`src/rtl/flags_pkg.sv`:
```
// Shared flag definitions for the flags register and its context stack.
package flags_pkg;

  localparam int FLAG_WIDTH_DEFAULT = 4;

  localparam int FLAG_N = 3;
  localparam int FLAG_Z = 2;
  localparam int FLAG_C = 1;
  localparam int FLAG_V = 0;

  typedef logic [FLAG_WIDTH_DEFAULT-1:0] flags_t;

endpackage

```
`src/rtl/flags_stack.sv`:
```
// LIFO of saved flag contexts with depth tracking and in-place exchange of the top entry.
module flags_stack #(
  parameter int FLAG_WIDTH  = 4,
  parameter int STACK_DEPTH = 4,
  localparam int DW = $clog2(STACK_DEPTH + 1)
) (
  input  logic                  clk,
  input  logic                  rst,
  input  logic                  push,
  input  logic                  pop,
  input  logic [FLAG_WIDTH-1:0] wr_data,
  output logic [FLAG_WIDTH-1:0] rd_data,
  output logic [DW-1:0]         depth,
  output logic                  full,
  output logic                  empty
);

  logic [FLAG_WIDTH-1:0] entries [STACK_DEPTH];
  logic [DW-1:0]         top_idx;
  logic [DW-1:0]         wr_idx;

  assign full    = (depth == DW'(STACK_DEPTH));
  assign empty   = (depth == '0);
  assign top_idx = depth - DW'(1);

  // Push+pop together rewrites the current top; a plain push fills the next free slot.
  assign wr_idx  = pop ? top_idx : depth;

  always_comb begin
    rd_data = '0;
    for (int i = 0; i < STACK_DEPTH; i++) begin
      if (DW'(i) == top_idx) rd_data = entries[i];
    end
  end

  always_ff @(posedge clk) begin
    if (!rst) begin
      depth <= '0;
      for (int i = 0; i < STACK_DEPTH; i++) entries[i] <= '0;
    end else begin
      if (push) begin
        for (int i = 0; i < STACK_DEPTH; i++) begin
          if (DW'(i) == wr_idx) entries[i] <= wr_data;
        end
      end
      if (push && !pop)      depth <= depth + DW'(1);
      else if (pop && !push) depth <= depth - DW'(1);
    end
  end

endmodule

```
`src/rtl/flags_context_register.sv`:
```
// ALU status flags with masked writes, a save/restore context stack and sticky misuse errors.
module flags_context_register
  import flags_pkg::*;
#(
  parameter int FLAG_WIDTH  = FLAG_WIDTH_DEFAULT,
  parameter int STACK_DEPTH = 4,
  localparam int DW = $clog2(STACK_DEPTH + 1)
) (
  input  logic                  clk,
  input  logic                  rst,
  input  logic                  flags_reg_write_enable,
  input  logic [FLAG_WIDTH-1:0] write_mask,
  input  logic [FLAG_WIDTH-1:0] d,
  input  logic                  push,
  input  logic                  pop,
  input  logic                  err_clear,
  output logic [FLAG_WIDTH-1:0] q,
  output logic [DW-1:0]         depth,
  output logic                  stack_full,
  output logic                  stack_empty,
  output logic                  overflow_err,
  output logic                  underflow_err
);

  logic                  stk_push;
  logic                  stk_pop;
  logic                  overflow_ev;
  logic                  underflow_ev;
  logic [FLAG_WIDTH-1:0] stk_top;
  logic [FLAG_WIDTH-1:0] q_next;

  // Pop only takes effect when something is saved; push may proceed if it is an exchange or there is room.
  assign stk_pop      = pop && !stack_empty;
  assign stk_push     = push && (stk_pop || !stack_full);
  assign overflow_ev  = push && !pop && stack_full;
  assign underflow_ev = pop && !push && stack_empty;

  flags_stack #(
    .FLAG_WIDTH  (FLAG_WIDTH),
    .STACK_DEPTH (STACK_DEPTH)
  ) u_stack (
    .clk     (clk),
    .rst     (rst),
    .push    (stk_push),
    .pop     (stk_pop),
    .wr_data (q),
    .rd_data (stk_top),
    .depth   (depth),
    .full    (stack_full),
    .empty   (stack_empty)
  );

  always_comb begin
    q_next = q;
    if (stk_pop)                     q_next = stk_top;
    else if (flags_reg_write_enable) q_next = (q & ~write_mask) | (d & write_mask);
  end

  always_ff @(posedge clk) begin
    if (!rst) begin
      q             <= '0;
      overflow_err  <= 1'b0;
      underflow_err <= 1'b0;
    end else begin
      q             <= q_next;
      overflow_err  <= overflow_ev  || (overflow_err  && !err_clear);
      underflow_err <= underflow_ev || (underflow_err && !err_clear);
    end
  end

endmodule

```
`config.mk`:
```
export PLATFORM = asap7
export DESIGN_NAME = flags_context_register
export DESIGN_NICKNAME = d
export VERILOG_FILES = /design/src/rtl/flags_pkg.sv /design/src/rtl/flags_stack.sv /design/src/rtl/flags_context_register.sv
export SDC_FILE = /design/constraint.sdc
export NUM_CORES = 1
export LEC_CHECK = 0
export ABC_AREA = 1
export BUFFER_PORTS_ARGS = -buffer_cell BUFx2_ASAP7_75t_R
export CAP_MARGIN = 10
export CORE_ASPECT_RATIO = 0.5
export CORE_MARGIN = 1.5
export CORE_UTILIZATION = 50
export CORNER = BC
export DETAILED_ROUTE_END_ITERATION = 8
export PLACE_DENSITY = 0.69
export SLEW_MARGIN = 20
export SYNTH_ARGS = -nofsm -noshare
export SYNTH_HDL_FRONTEND = slang
export SYNTH_SLANG_ARGS = --single-unit
```
`constraint.sdc`:
```
# times in ps, capacitances in fF
create_clock -name clk -period 243 [get_ports clk]
set_clock_uncertainty 20 [all_clocks]
set_input_delay 12.15 -clock clk [delete_from_list [all_inputs] [get_ports clk]]
set_output_delay 12.15 -clock clk [all_outputs]
set_load 2 [all_outputs]
```
======== Yosys cells after proc, flatten, opt, wreduce, memory -nomap -nowiden ========
Memory sizes are Yosys's and may differ from the RTL's.
Cells that the tools add are included.
word-level totals
  register bits ........................... 9
  ROM bits ................................ 0
  memories kept ........................... 1
  output and inout bits ................... 11
  latch bits .............................. 0
  input port bits ......................... 14
  bits in writable memories ............... 16
memory list
  memory           depth  width  rd ports  clocked after Yosys merged registers in  write ports  line               source
  u_stack.entries  4      4      4         0                                        4            flags_stack.sv:18  logic [FLAG_WIDTH-1:0] entries [STACK_DEPTH];
operators by class
  bitwise operators ....................... 8
  multiplexer cells ....................... 30
  shifts and indexed selects .............. 0
  add/subtract/negate cells ............... 2
  divide/modulo/power cells ............... 0
  magnitude comparators ................... 0
  reductions and logical operators ........ 25
  $mul .................................... 0
  equality and inequality tests ........... 7
operator list
  operator                                                            number
  4-bit two-way mux                                                   10
  1-bit two-way mux                                                   17
  2-bit by 3-bit == test with 1-bit output, first input constant      4
  1-bit logical AND                                                   10
  3-bit zero test                                                     3
  3-bit two-way mux                                                   3
  4-bit bitwise AND                                                   2
  1-bit zero test                                                     7
  1-bit by 3-bit == test with 1-bit output, first input constant      2
  4-bit NOT                                                           1
  1-bit OR                                                            4
  4-bit OR                                                            1
  2-bit nonzero test                                                  2
  3-bit by 1-bit adder with 3-bit output, second input constant       1
  3-bit == test, second input constant                                1
  1-bit logical OR                                                    3
  3-bit by 1-bit subtractor with 3-bit output, second input constant  1

======== Depth between registers and ports, before layout ========
Gate-level depths: netlist of the first run.
  depth after elaboration ................. 10
  gate-level depth with buffers ........... 9
  gate-level depth less buffers ........... 8

======== Hierarchy ========
From an unflattened synthesis of the first run, not the netlist that was laid out.
second synthesis, totals
  cells, all modules ...................... 190
  area total of the unflattened synthesis .. 25.471 um2
by module, submodules not included
  module                  area each (um2)  cells each  times used
  flags_stack             19.610           142         1
  flags_context_register  5.861            48          1

======== Worst setup path after synthesis of the first run ========
OpenSTA, ideal clock, no wires.
  path kind ............................... reg2reg
  start ................................... register u_stack.depth[1]
  end ..................................... memory u_stack.entries[1][0], in the netlist u_stack.entries[0][4]
  path slack .............................. 36.1 ps
  cell stages (with the launch flop) ...... 7
  data required time ...................... 211.8 ps
  clock period less this slack ............ 206.9 ps
  library setup time ...................... 11.2 ps
  arrival ................................. 175.7 ps
  cell sequence ........................... DFFHQNx1 BUFx12f AOI211x1 NOR2x2 NOR2x2 NAND3x1 OAI21x1
RTL lines
  item                    line               source
  start, declared         flags_stack.sv:13  output logic [DW-1:0] depth,
  start signal, assigned  flags_stack.sv:46  if (push && !pop) depth <= depth + DW'(1);
  start signal, assigned  flags_stack.sv:47  else if (pop && !push) depth <= depth - DW'(1);
  end, declared           flags_stack.sv:18

======== Worst setup path in the final report of the first run ========
  start ................................... register u_stack.depth[0]
  end ..................................... register q[1]
between the ends
  longest elaborated chain between the ends .. 7
RTL lines
  item                                         line                          source
  3-bit by 1-bit subtractor with 3-bit output  flags_stack.sv:24             assign top_idx = depth - DW'(1);
  3-bit zero test                              flags_stack.sv:32             if (DW'(i) == top_idx) rd_data = entries[i];
  4-bit two-way mux (4 in a row)               flags_stack.sv:32
  4-bit two-way mux                            flags_context_register.sv:55  if (stk_pop) q_next = stk_top;
  end signal, assigned                         flags_context_register.sv:65  q <= q_next;
  end, declared                                flags_context_register.sv:17  output logic [FLAG_WIDTH-1:0] q,
Several ways; a longest one is shown, not always the timed one.
A chain may end at the register's enable or synchronous reset.

==> results.toml, run 1 <==
[layout]
utilization = 0.6391
drive_above_1_share = 0.3652
fin_nets = 245
fill_cells = 227
area_growth_pct = 21.10
antenna_cells = 0
register_area_um2 = 7.290
multi_input_area_um2 = 13.68

[synthesis]
syn_area_um2 = 23.28
synth_nets = 192
synth_cell_type_count = 26
seq_area_frac_synth = 0.3131
synth_warnings = 1
synth_cells = 178
synth.avg_cell_area_um2 = 0.1308
synth-seq-cells = 25

[clock_tree]
clock-root-buffer = "BUFx2"
numCtsBuffers = 3
cts_buffer_depth = 2
cts_sinks = 25
cts_tree = "built"
insertion_delay_ps = 39
clkTransAtPathRegs_ps = 35
htree_levels = 1
cts_resized = 0

[floorplanning]
initial_core_util = 0.5278
die_h_um = 7.825
die_w_um = 12.65
io_pins = 25
dieArea_um2 = 98.99
rows = 17
core_um2 = 44.12

[job]
drv_cap = 0

[run_status]
outcome = "finished, final reports clean"

[routing]
drt_pass1_iterations = 2
wirelength_um = 438
drt_iter0_markers = 13
drc_errors = 0
ant_nets = 0
via_count = 1627
viasPerCell = 6.163
post_drt_wl_per_cell_um = 1.659

[timing]
max_freq_mhz = 4452
tightest_slew_ps = 73.66
fin_crit_ps = 224.6
hold_viol_final = 0
setup_slack_ps = 18.36
max-slew-margin-rel = 0.7698
maxSlewViolCount = 0
rsz0062_at_grt = "no"
setup_viol = 0
fin_setup_tns_ps = 0
finalCritPeriodShare = 0.9244

[worst_setup_path]
reg2reg_from = "u_stack.depth[0]"
cp_common_cell = "BUFx2"
crit_fanout = 9
critPathKind = "reg2reg"
start_kind = "flop"
worstSetupStartpoint = "u_stack.depth[0]"
cp_num_buf_inv = 3
cpPeakStageDelay_ps = 64
crit_required_ps = 255
endpoint_kind = "flop"
cp.arrival_ps = 237
path_cells = "NAND2x2 > NOR2x2 > NOR2x1 > BUFx3 > OAI21x1 > BUFx2 > AOI21x1 > BUFx2"
crit_slowest_cell = "DFFHQNx1"
critPathTopFamily = "flip-flops"

[place]
place_ws_ps = 22.03
place_congestion = 0.5016
io_buffer_count = 24
dp_hpwl_um = 343.4

[power_and_ir_drop]
ir_worst_vdd_uv = 5128
p_total_w = 0.0004519
power.leakage_nw = 16.98
power.density_nw_per_um2 = 16030

[grt]
top_usage_layer = "M2"
grt_pass1_vias = 1636
m2_usage = 0.1385
grt_pass1_wl_um = 756
grt_max_degree = 16
use_m4 = 0.01772
groute.layer.m3.usage = 0.1168
overflow = 0
grt_usage = 0.05913

[worst_hold_path]
hp-start = "d[3]"
hold_path_class = "in2reg"
## state kept, by name (all words and copies together), names as in the netlist
| signal | count |
|---|---|
| q | 4 |
| overflow_err | 1 |
| underflow_err | 1 |
| u_stack.depth | 3 |
| u_stack.entries | 16 |
## per-stage QoR
stage                     instance area [um2]  hold slack [ps]  instances
final                                   28.20           0.8559        264
after detailed placement                25.65            14.54        234
after CTS                               28.20           0.5085        264
after global routing                    28.20           0.2850        264
after global placement                  25.65            14.69        234
after floorplan                         23.28           -2.533        178
## cells in the mapped netlist
cell type	number	area (um2)
INVx4	1	0.08748
AO21x1	6	0.5249
OA21x2	4	0.4082
AOI221x1	1	0.2041
AND2x2	4	0.3499
INVx3	2	0.1458
AOI211x1	2	0.3499
BUFx2	2	0.1458
NAND2x2	3	0.4374
AND3x1	7	0.6124
INVx1	23	1.006
NAND2x1	9	0.7873
AOI21x1	11	1.283
BUFx4f	2	0.2333
BUFx12f	1	0.2624
DFFHQNx1	25	7.290
NOR2x2	4	0.5832
AO32x1	2	0.2333
AO22x1	2	0.2624
XOR2x2	1	0.1604
NOR2x1	14	1.225
INVx2	6	0.3499
BUFx3	1	0.08748
NOR3x2	1	0.2916
OAI21x1	25	2.916
NAND3x1	19	3.047
## worst register-to-register path, stage delays in order, from the launching register on
cell and delay (ps):
DFFHQNx1 64, NAND2x2 27, NOR2x2 12, NOR2x1 20, BUFx3 26, OAI21x1 12, BUFx2 16, AOI21x1 8
BUFx2 14
## cells by family (layout without fill, tap and decap cells)
family	after synthesis	in the layout	synth area share
simple gates	61	61	0.3150
compound gates	53	53	0.2655
buf+inv	38	90	0.09956
flops	25	25	0.3131
xor+xnor	1	1	0.006888
## cell usage in the layout, fill, tap and decap left out
cell type and n:
BUFx24 1, OA21x2 4, BUFx3 4, INVx2 6, OAI21x1 25, NAND2x1 9
AND3x1 7, NAND2x2 3, XOR2x2 1, INVx4 1, AOI211x1 2, NOR2x1 14
DFFHQNx1 25, INVx3 2, AO22x1 2, NAND3x1 19, AND2x2 4, NOR3x2 1
INVx1 23, AOI21x1 11, NOR2x2 4, AO21x1 6, AOI221x1 1, BUFx2 53
AO32x1 2
## path summary, 6_finish.rpt
check | end | slack [ps] | cells after the start
max | q[1] | 18 | 8
min | q[3] | 0.9 | 6
max reg2reg | q[1] | 18 | 8
min reg2reg | u_stack.entries[0][5] | 16 | 1
## routing by layer
metal | wire [um] | share of wire
M3 | 196 | 0.45
M4 | 30 | 0.068
M2 | 200 | 0.46
M5 | 9 | 0.021
M7 | 0 | 0
M6 | 0 | 0
## timing repair
action | in CTS | in global routing
hold buffers | 26 | 0
setup endpoints to repair | 0 | 0
setup buffers | 0 | 0
hold endpoints to repair | 25 | 0
## final cells by class
cell class	instances	area share
multi-input combinational	115	0.4850
sequential	25	0.2585
timing repair buffer	54	0.1417
inverter	32	0.05636
tap	34	0.03516
clock buffer	4	0.02327
## report_power, final
| part | switching (W) | total [W] | internal (W) |
|---|---|---|---|
| Sequential | 0.0000104 | 0.000180 | 0.000170 |
| Clock | 0.0000533 | 0.000125 | 0.0000720 |
| Combinational | 0.0000924 | 0.000147 | 0.0000542 |
(Power assumes the default switching activity.)
==> run 2: changes to the inputs <==
--- a/config.mk
+++ b/config.mk
@@ -5,15 +5,15 @@
 export SDC_FILE = /design/constraint.sdc
 export NUM_CORES = 1
 export LEC_CHECK = 0
-export ABC_AREA = 1
+export ABC_AREA = 0
 export BUFFER_PORTS_ARGS = -buffer_cell BUFx2_ASAP7_75t_R
 export CAP_MARGIN = 10
 export CORE_ASPECT_RATIO = 0.5
 export CORE_MARGIN = 1.5
-export CORE_UTILIZATION = 50
+export CORE_UTILIZATION = 52
 export CORNER = BC
 export DETAILED_ROUTE_END_ITERATION = 8
-export PLACE_DENSITY = 0.69
+export PLACE_DENSITY = 0.72
 export SLEW_MARGIN = 20
 export SYNTH_ARGS = -nofsm -noshare
 export SYNTH_HDL_FRONTEND = slang
==> run 2 against run 1 <==
Effect of this change:
- global-route usage rose by 0.090 points
- flip-flop and latch count did not move
- worst hold slack improved by 0.37 ps
- via count rose by 5.5%
- clock power fell by 38%
- power fell by 30%
- count of clock-buffer cells in the layout fell by 1
- area after synthesis fell by 2.5%
- sequential share of layout area rose by 2.7 points
- utilization fell by 0.18 points
- critical path type is now reg2out
- critical endpoint is now stack_empty
==> results.toml, run 2 <==
[run_status]
outcome = "finished, final reports clean"

[worst_setup_path]
crit_slowest_cell = "DFFHQNx1"
crit_required_ps = 211
crit_fanout = 12
cp_num_buf_inv = 2
endpoint_kind = "primary output"
cpPeakStageDelay_ps = 73
critPathKind = "reg2out"
critPathTopFamily = "flip-flops"
path_cells = "NAND3x2 > INVx1 > BUFx2"
start_kind = "flop"
cp.arrival_ps = 173

[routing]
m4_length_um = 38
m3_length_um = 195
m2_length_um = 203
via_count = 1716
viasPerCell = 7.091
post_drt_wl_per_cell_um = 1.868
ant_nets = 0
drc_errors = 0
drt_iter0_markers = 68
drt_pass1_iterations = 3
wirelength_um = 452

[synthesis]
synthFlopType = "DFFHQNx1"
yosys.area.top_type_share = 0.3211
synth_warnings = 1
yosysTopAreaCell = "DFFHQNx1"
seq_area_frac_synth = 0.3211
synth_cells = 175
syn_area_um2 = 22.70
synth.area.top_cells = "DFFHQNx1 32%, OAI21x1 9.2%, OR3x1 8.5%"
synth_most_common_cell = "DFFHQNx1"
synth.avg_cell_area_um2 = 0.1297
synth_nets = 189
synth-seq-cells = 25
ys_async_sr_fraction = 0
yosys-top-cells-count = "25 x DFFHQNx1, 22 x OR3x1, 18 x OAI21x1, 11 x INVx1, 10 x OA211x2"
synth_cell_type_count = 33

[floorplanning]
die_w_um = 12.34
core_um2 = 40.12
rows = 16
initial_core_util = 0.5658
die_h_um = 7.672
io_pins = 25
dieArea_um2 = 94.70

[layout]
fin_nets = 225
largest_reg_flops = 16
area_growth_pct = 12.65
drive_above_1_share = 0.4000
antenna_cells = 0
layout_commonest_cell = "BUFx2"
fill_cells = 226
top_register = "u_stack.entries"
top_regs = "u_stack.entries (16), q (4), u_stack.depth (3)"
mostFrequentLayoutCells = "45 x BUFx2, 25 x DFFHQNx1, 22 x OR3x1"

[power_and_ir_drop]
power.leakage_nw = 16.41
power.density_nw_per_um2 = 12370
ir_worst_vdd_uv = 3649

[grt]
grt_pass1_vias = 1542
grt_pass1_wl_um = 740
grt_max_degree = 17
overflow = 0
grt_usage = 0.06003

[timing]
finalCritPeriodShare = 0.8440
max_freq_mhz = 4876
fin_setup_tns_ps = 0
hold_viol_final = 0
max-slew-margin-rel = 0.6932
fin_crit_ps = 205.1
maxSlewViolCount = 0
hold-worst-slack_ps = 1.226
setup_viol = 0
tightest_slew_ps = 98.17
rsz0062_at_grt = "no"

[clock_tree]
htree_levels = 1
numCtsBuffers = 3
cts_tree = "built"
clock-root-buffer = "BUFx2"
cts_resized = 0
clkTransAtPathRegs_ps = 37
cts_buffer_depth = 2
cts_sinks = 25
insertion_delay_ps = 39

[place]
io_buffer_count = 24
dp_hpwl_um = 337.8
place_congestion = 0.5280

[worst_hold_path]
hold_path_class = "in2reg"

[job]
drv_cap = 0
==> run 2: kinds of logic (layout without fill, tap and decap cells) <==
kind of cell           count (synthesis)  count (layout)  share of synthesized area
XOR/XNOR                               2               2                    0.01477
buffers and inverters                 32              67                     0.1182
AO/OA/AOI/OAI                         50              50                     0.2466
flip-flops                            25              25                     0.3211
AND/OR/NAND/NOR                       66              66                     0.2993
==> run 2: timing repair <==
action / CTS / global route
setup buffers: 0 / 0
hold buffers: 16 / 2
endpoints found under the hold margin: 15 / 1
setup endpoints to repair: 0 / 0
==> run 2: tightest hold or removal path: stages <==
cell	delay (ps)
BUFx2	11
BUFx2	23
OAI21x1	22
OAI21x1	8
==> run 2: worst paths after layout <==
path / startpoint / end / slack [ps] / depth (start not counted)
worst max-delay path: u_stack.depth[2] / stack_empty / 38 / 3
worst min-delay path: pop / u_stack.entries[0][3] / 1 / 4
worst max register to register: u_stack.depth[2] / q[1] / 39 / 5
worst min register to register: u_stack.entries[0][11] / u_stack.entries[0][11] / 24 / 2
==> run 2: report_power, final <==
group	switching, W	leakage (nW)	total (W)	internal (W)
clock	0.0000558	0.228	0.0000772	0.0000214
sequential	0.00000779	4.11	0.000170	0.000162
combinational	0.0000374	12.1	0.0000694	0.0000320
total	0.000101	16.4	0.000316	0.000215
==> run 2: metrics by stage <==
stage | instance area, um2 | power [W] | util | cells | worst slack (ps)
after global routing | 25.57 | 0.0003258 | 0.6374 | 242 | 33.18
after CTS | 25.43 | 0.0003159 | 0.6337 | 240 | 39.08
after floorplan | 22.70 | 0.0002314 | - | 175 | 67.33
final | 25.57 | 0.0003164 | 0.6374 | 242 | 37.91
after detailed placement | 23.93 | 0.0002387 | 0.5963 | 220 | 51.51
after global placement | 23.93 | 0.0002384 | 0.5963 | 220 | 53.92
==> run 2: final cells by class <==
class                      instances  area (um2)  area share
clock buffer                       3      0.2187    0.008552
clock inverter                     1      0.1166    0.004561
inverter                          16      0.7873     0.03079
timing repair buffer              47       3.499      0.1368
tap                               32      0.9331     0.03649
sequential                        25       7.290      0.2851
multi-input combinational        118       12.73      0.4977
==> run 2: per-layer routing <==
metal,part of all wire,global-route usage
M7,0,0
M6,0,0
M5,0.031,0.01166
M4,0.084,0.02120
M3,0.43,0.1031
M2,0.45,0.1568
==> run 3: changes to the inputs <==
==> constraint.sdc (replaced) <==
# times in ps, capacitances in fF
create_clock -name clk -period 205 [get_ports clk]
set_clock_uncertainty 20 [all_clocks]
set_input_delay 10.25 -clock clk [delete_from_list [all_inputs] [get_ports clk]]
set_output_delay 10.25 -clock clk [all_outputs]
set_load 2 [all_outputs]
==> run 3 against run 2 <==
Effect of this change:
- sequential share of layout area shrank 0.51 points
- count of clock-buffer cells in the layout increased by 1
- critical path depth up 1
- setup slack worse by 26 ps
- clock power increased by 92%
- combinational power up 20%
- power increased by 37%
- die area unchanged
- worst hold slack improved by 0.78 ps
- final cell count is 0.83% higher
- non-clock buffer count grew 2
- highest routed layer unchanged
==> results.toml, run 3 (same netlist as run 2, synthesis figures left out) <==
[routing]
drt_pass1_iterations = 2
post_drt_wl_per_cell_um = 1.857
m3_length_um = 192
drc_errors = 0
m4_length_um = 44
m2_length_um = 204
drt_iter0_markers = 60
viasPerCell = 7.123
wirelength_um = 453
ant_nets = 0
via_count = 1738

[floorplanning]
die_h_um = 7.672
core_um2 = 40.12
io_pins = 25
rows = 16
dieArea_um2 = 94.70
die_w_um = 12.34
initial_core_util = 0.5658

[timing]
finalCritPeriodShare = 0.9427
max-slew-margin-rel = 0.7027
fin_crit_ps = 193.3
fin_setup_tns_ps = 0
tightest_slew_ps = 95.14
setup_slack_ps = 11.75
max_freq_mhz = 5175
hold_viol_final = 0
maxSlewViolCount = 0
setup_viol = 0
rsz0062_at_grt = "no"

[layout]
fin_nets = 227
top_regs = "u_stack.entries (16), q (4), u_stack.depth (3)"
drive_above_1_share = 0.4057
largest_reg_flops = 16
area_growth_pct = 14.71
fill_cells = 215
final_cells = 244
layout_commonest_cell = "BUFx2"
mostFrequentLayoutCells = "47 x BUFx2, 25 x DFFHQNx1, 22 x OR3x1"
top_register = "u_stack.entries"
antenna_cells = 0

[clock_tree]
cts_tree = "built"
insertion_delay_ps = 39
clkTransAtPathRegs_ps = 36
cts_buffer_depth = 2
htree_levels = 1
cts_sinks = 25
cts_resized = 0
numCtsBuffers = 3
clock-root-buffer = "BUFx2"
cts_setup_buffers = 0

[place]
io_buffer_count = 24
dp_hpwl_um = 341.6
place_inst = 220
place_congestion = 0.5347
place_ws_ps = 24.12

[grt]
grt_pass1_vias = 1552
grt_usage = 0.05883
overflow = 0
grt_max_degree = 17
grt_pass1_wl_um = 727

[worst_setup_path]
crit_fanout = 10
endpoint_kind = "primary output"
cp.arrival_ps = 163
r2r_setup_slack_ps = 14
start_kind = "flop"
critPathKind = "reg2out"
reg2regPathDepth = 6
crit_required_ps = 175

[power_and_ir_drop]
power.leakage_nw = 16.87
power.density_nw_per_um2 = 16640
ir_worst_vdd_uv = 5858

[run_status]
outcome = "finished, final reports clean"

[worst_hold_path]
whs_path_depth = 4
hold_path_class = "in2reg"

[job]
drv_cap = 0
-- run 3: cell types whose count changed in the layout (fill, tap and decap cells not counted), sizes merged --
cell  before  now
BUF       50   53
INV       17   16
-- run 3: cell type report --
class	instances	area [um2]	area share
Inverter	16	0.7873	0.03024
Sequential cell	25	7.290	0.2800
Tap cell	32	0.9331	0.03583
Multi-Input combinational cell	118	12.73	0.4888
Timing Repair Buffer	49	3.645	0.1400
Clock buffer	4	0.6561	0.02520
-- run 3: final timing paths --
kind,start,end
worst max register to register,u_stack.depth[1],q[0]
worst max-delay path,u_stack.depth[1],stack_empty
worst min register to register,u_stack.entries[0][14],u_stack.entries[0][14]
worst min-delay path,pop,u_stack.entries[0][0]
-- run 3: repair_timing --
action                                  4_1_cts  5_1_grt
endpoints found under the hold margin        18        0
endpoints found under the setup margin        0        0
hold buffers                                 20        0
-- run 3: critical path: stages, from the launching register on --
cell and delay, ps:
DFFHQNx1 51, BUFx3 27, NAND3x2 19, INVx1 9
BUFx2 16
-- run 3: through the flow --
stage                     total power [W]  utilization  instance area [um2]  hold WS [ps]
after global routing            0.0004418       0.6490                26.04         2.150
after floorplan                 0.0002743            -                22.70        -3.216
after detailed placement        0.0002828       0.5963                23.93         11.57
after CTS                       0.0004332       0.6490                26.04         1.349
final                           0.0004334       0.6490                26.04         2.007
after global placement          0.0002823       0.5963                23.93         12.26
-- run 3: per-layer routing --
layer | global-route usage | part of all wire | vias to the layer above
M7 | 0 | 0 | -
M6 | 0 | 0 | 0
M5 | 0.01032 | 0.026 | 0
M4 | 0.02248 | 0.097 | 14
M3 | 0.1011 | 0.42 | 98
M2 | 0.1530 | 0.45 | 939
M1 | - | - | 687
-- run 3: power breakdown --
part,switching [W],leakage [nW],internal [W],total (W)
combinational,0.0000445,12.2,0.0000391,0.0000836
sequential,0.00000938,4.11,0.000192,0.000201
clock,0.0000630,0.587,0.0000853,0.000148
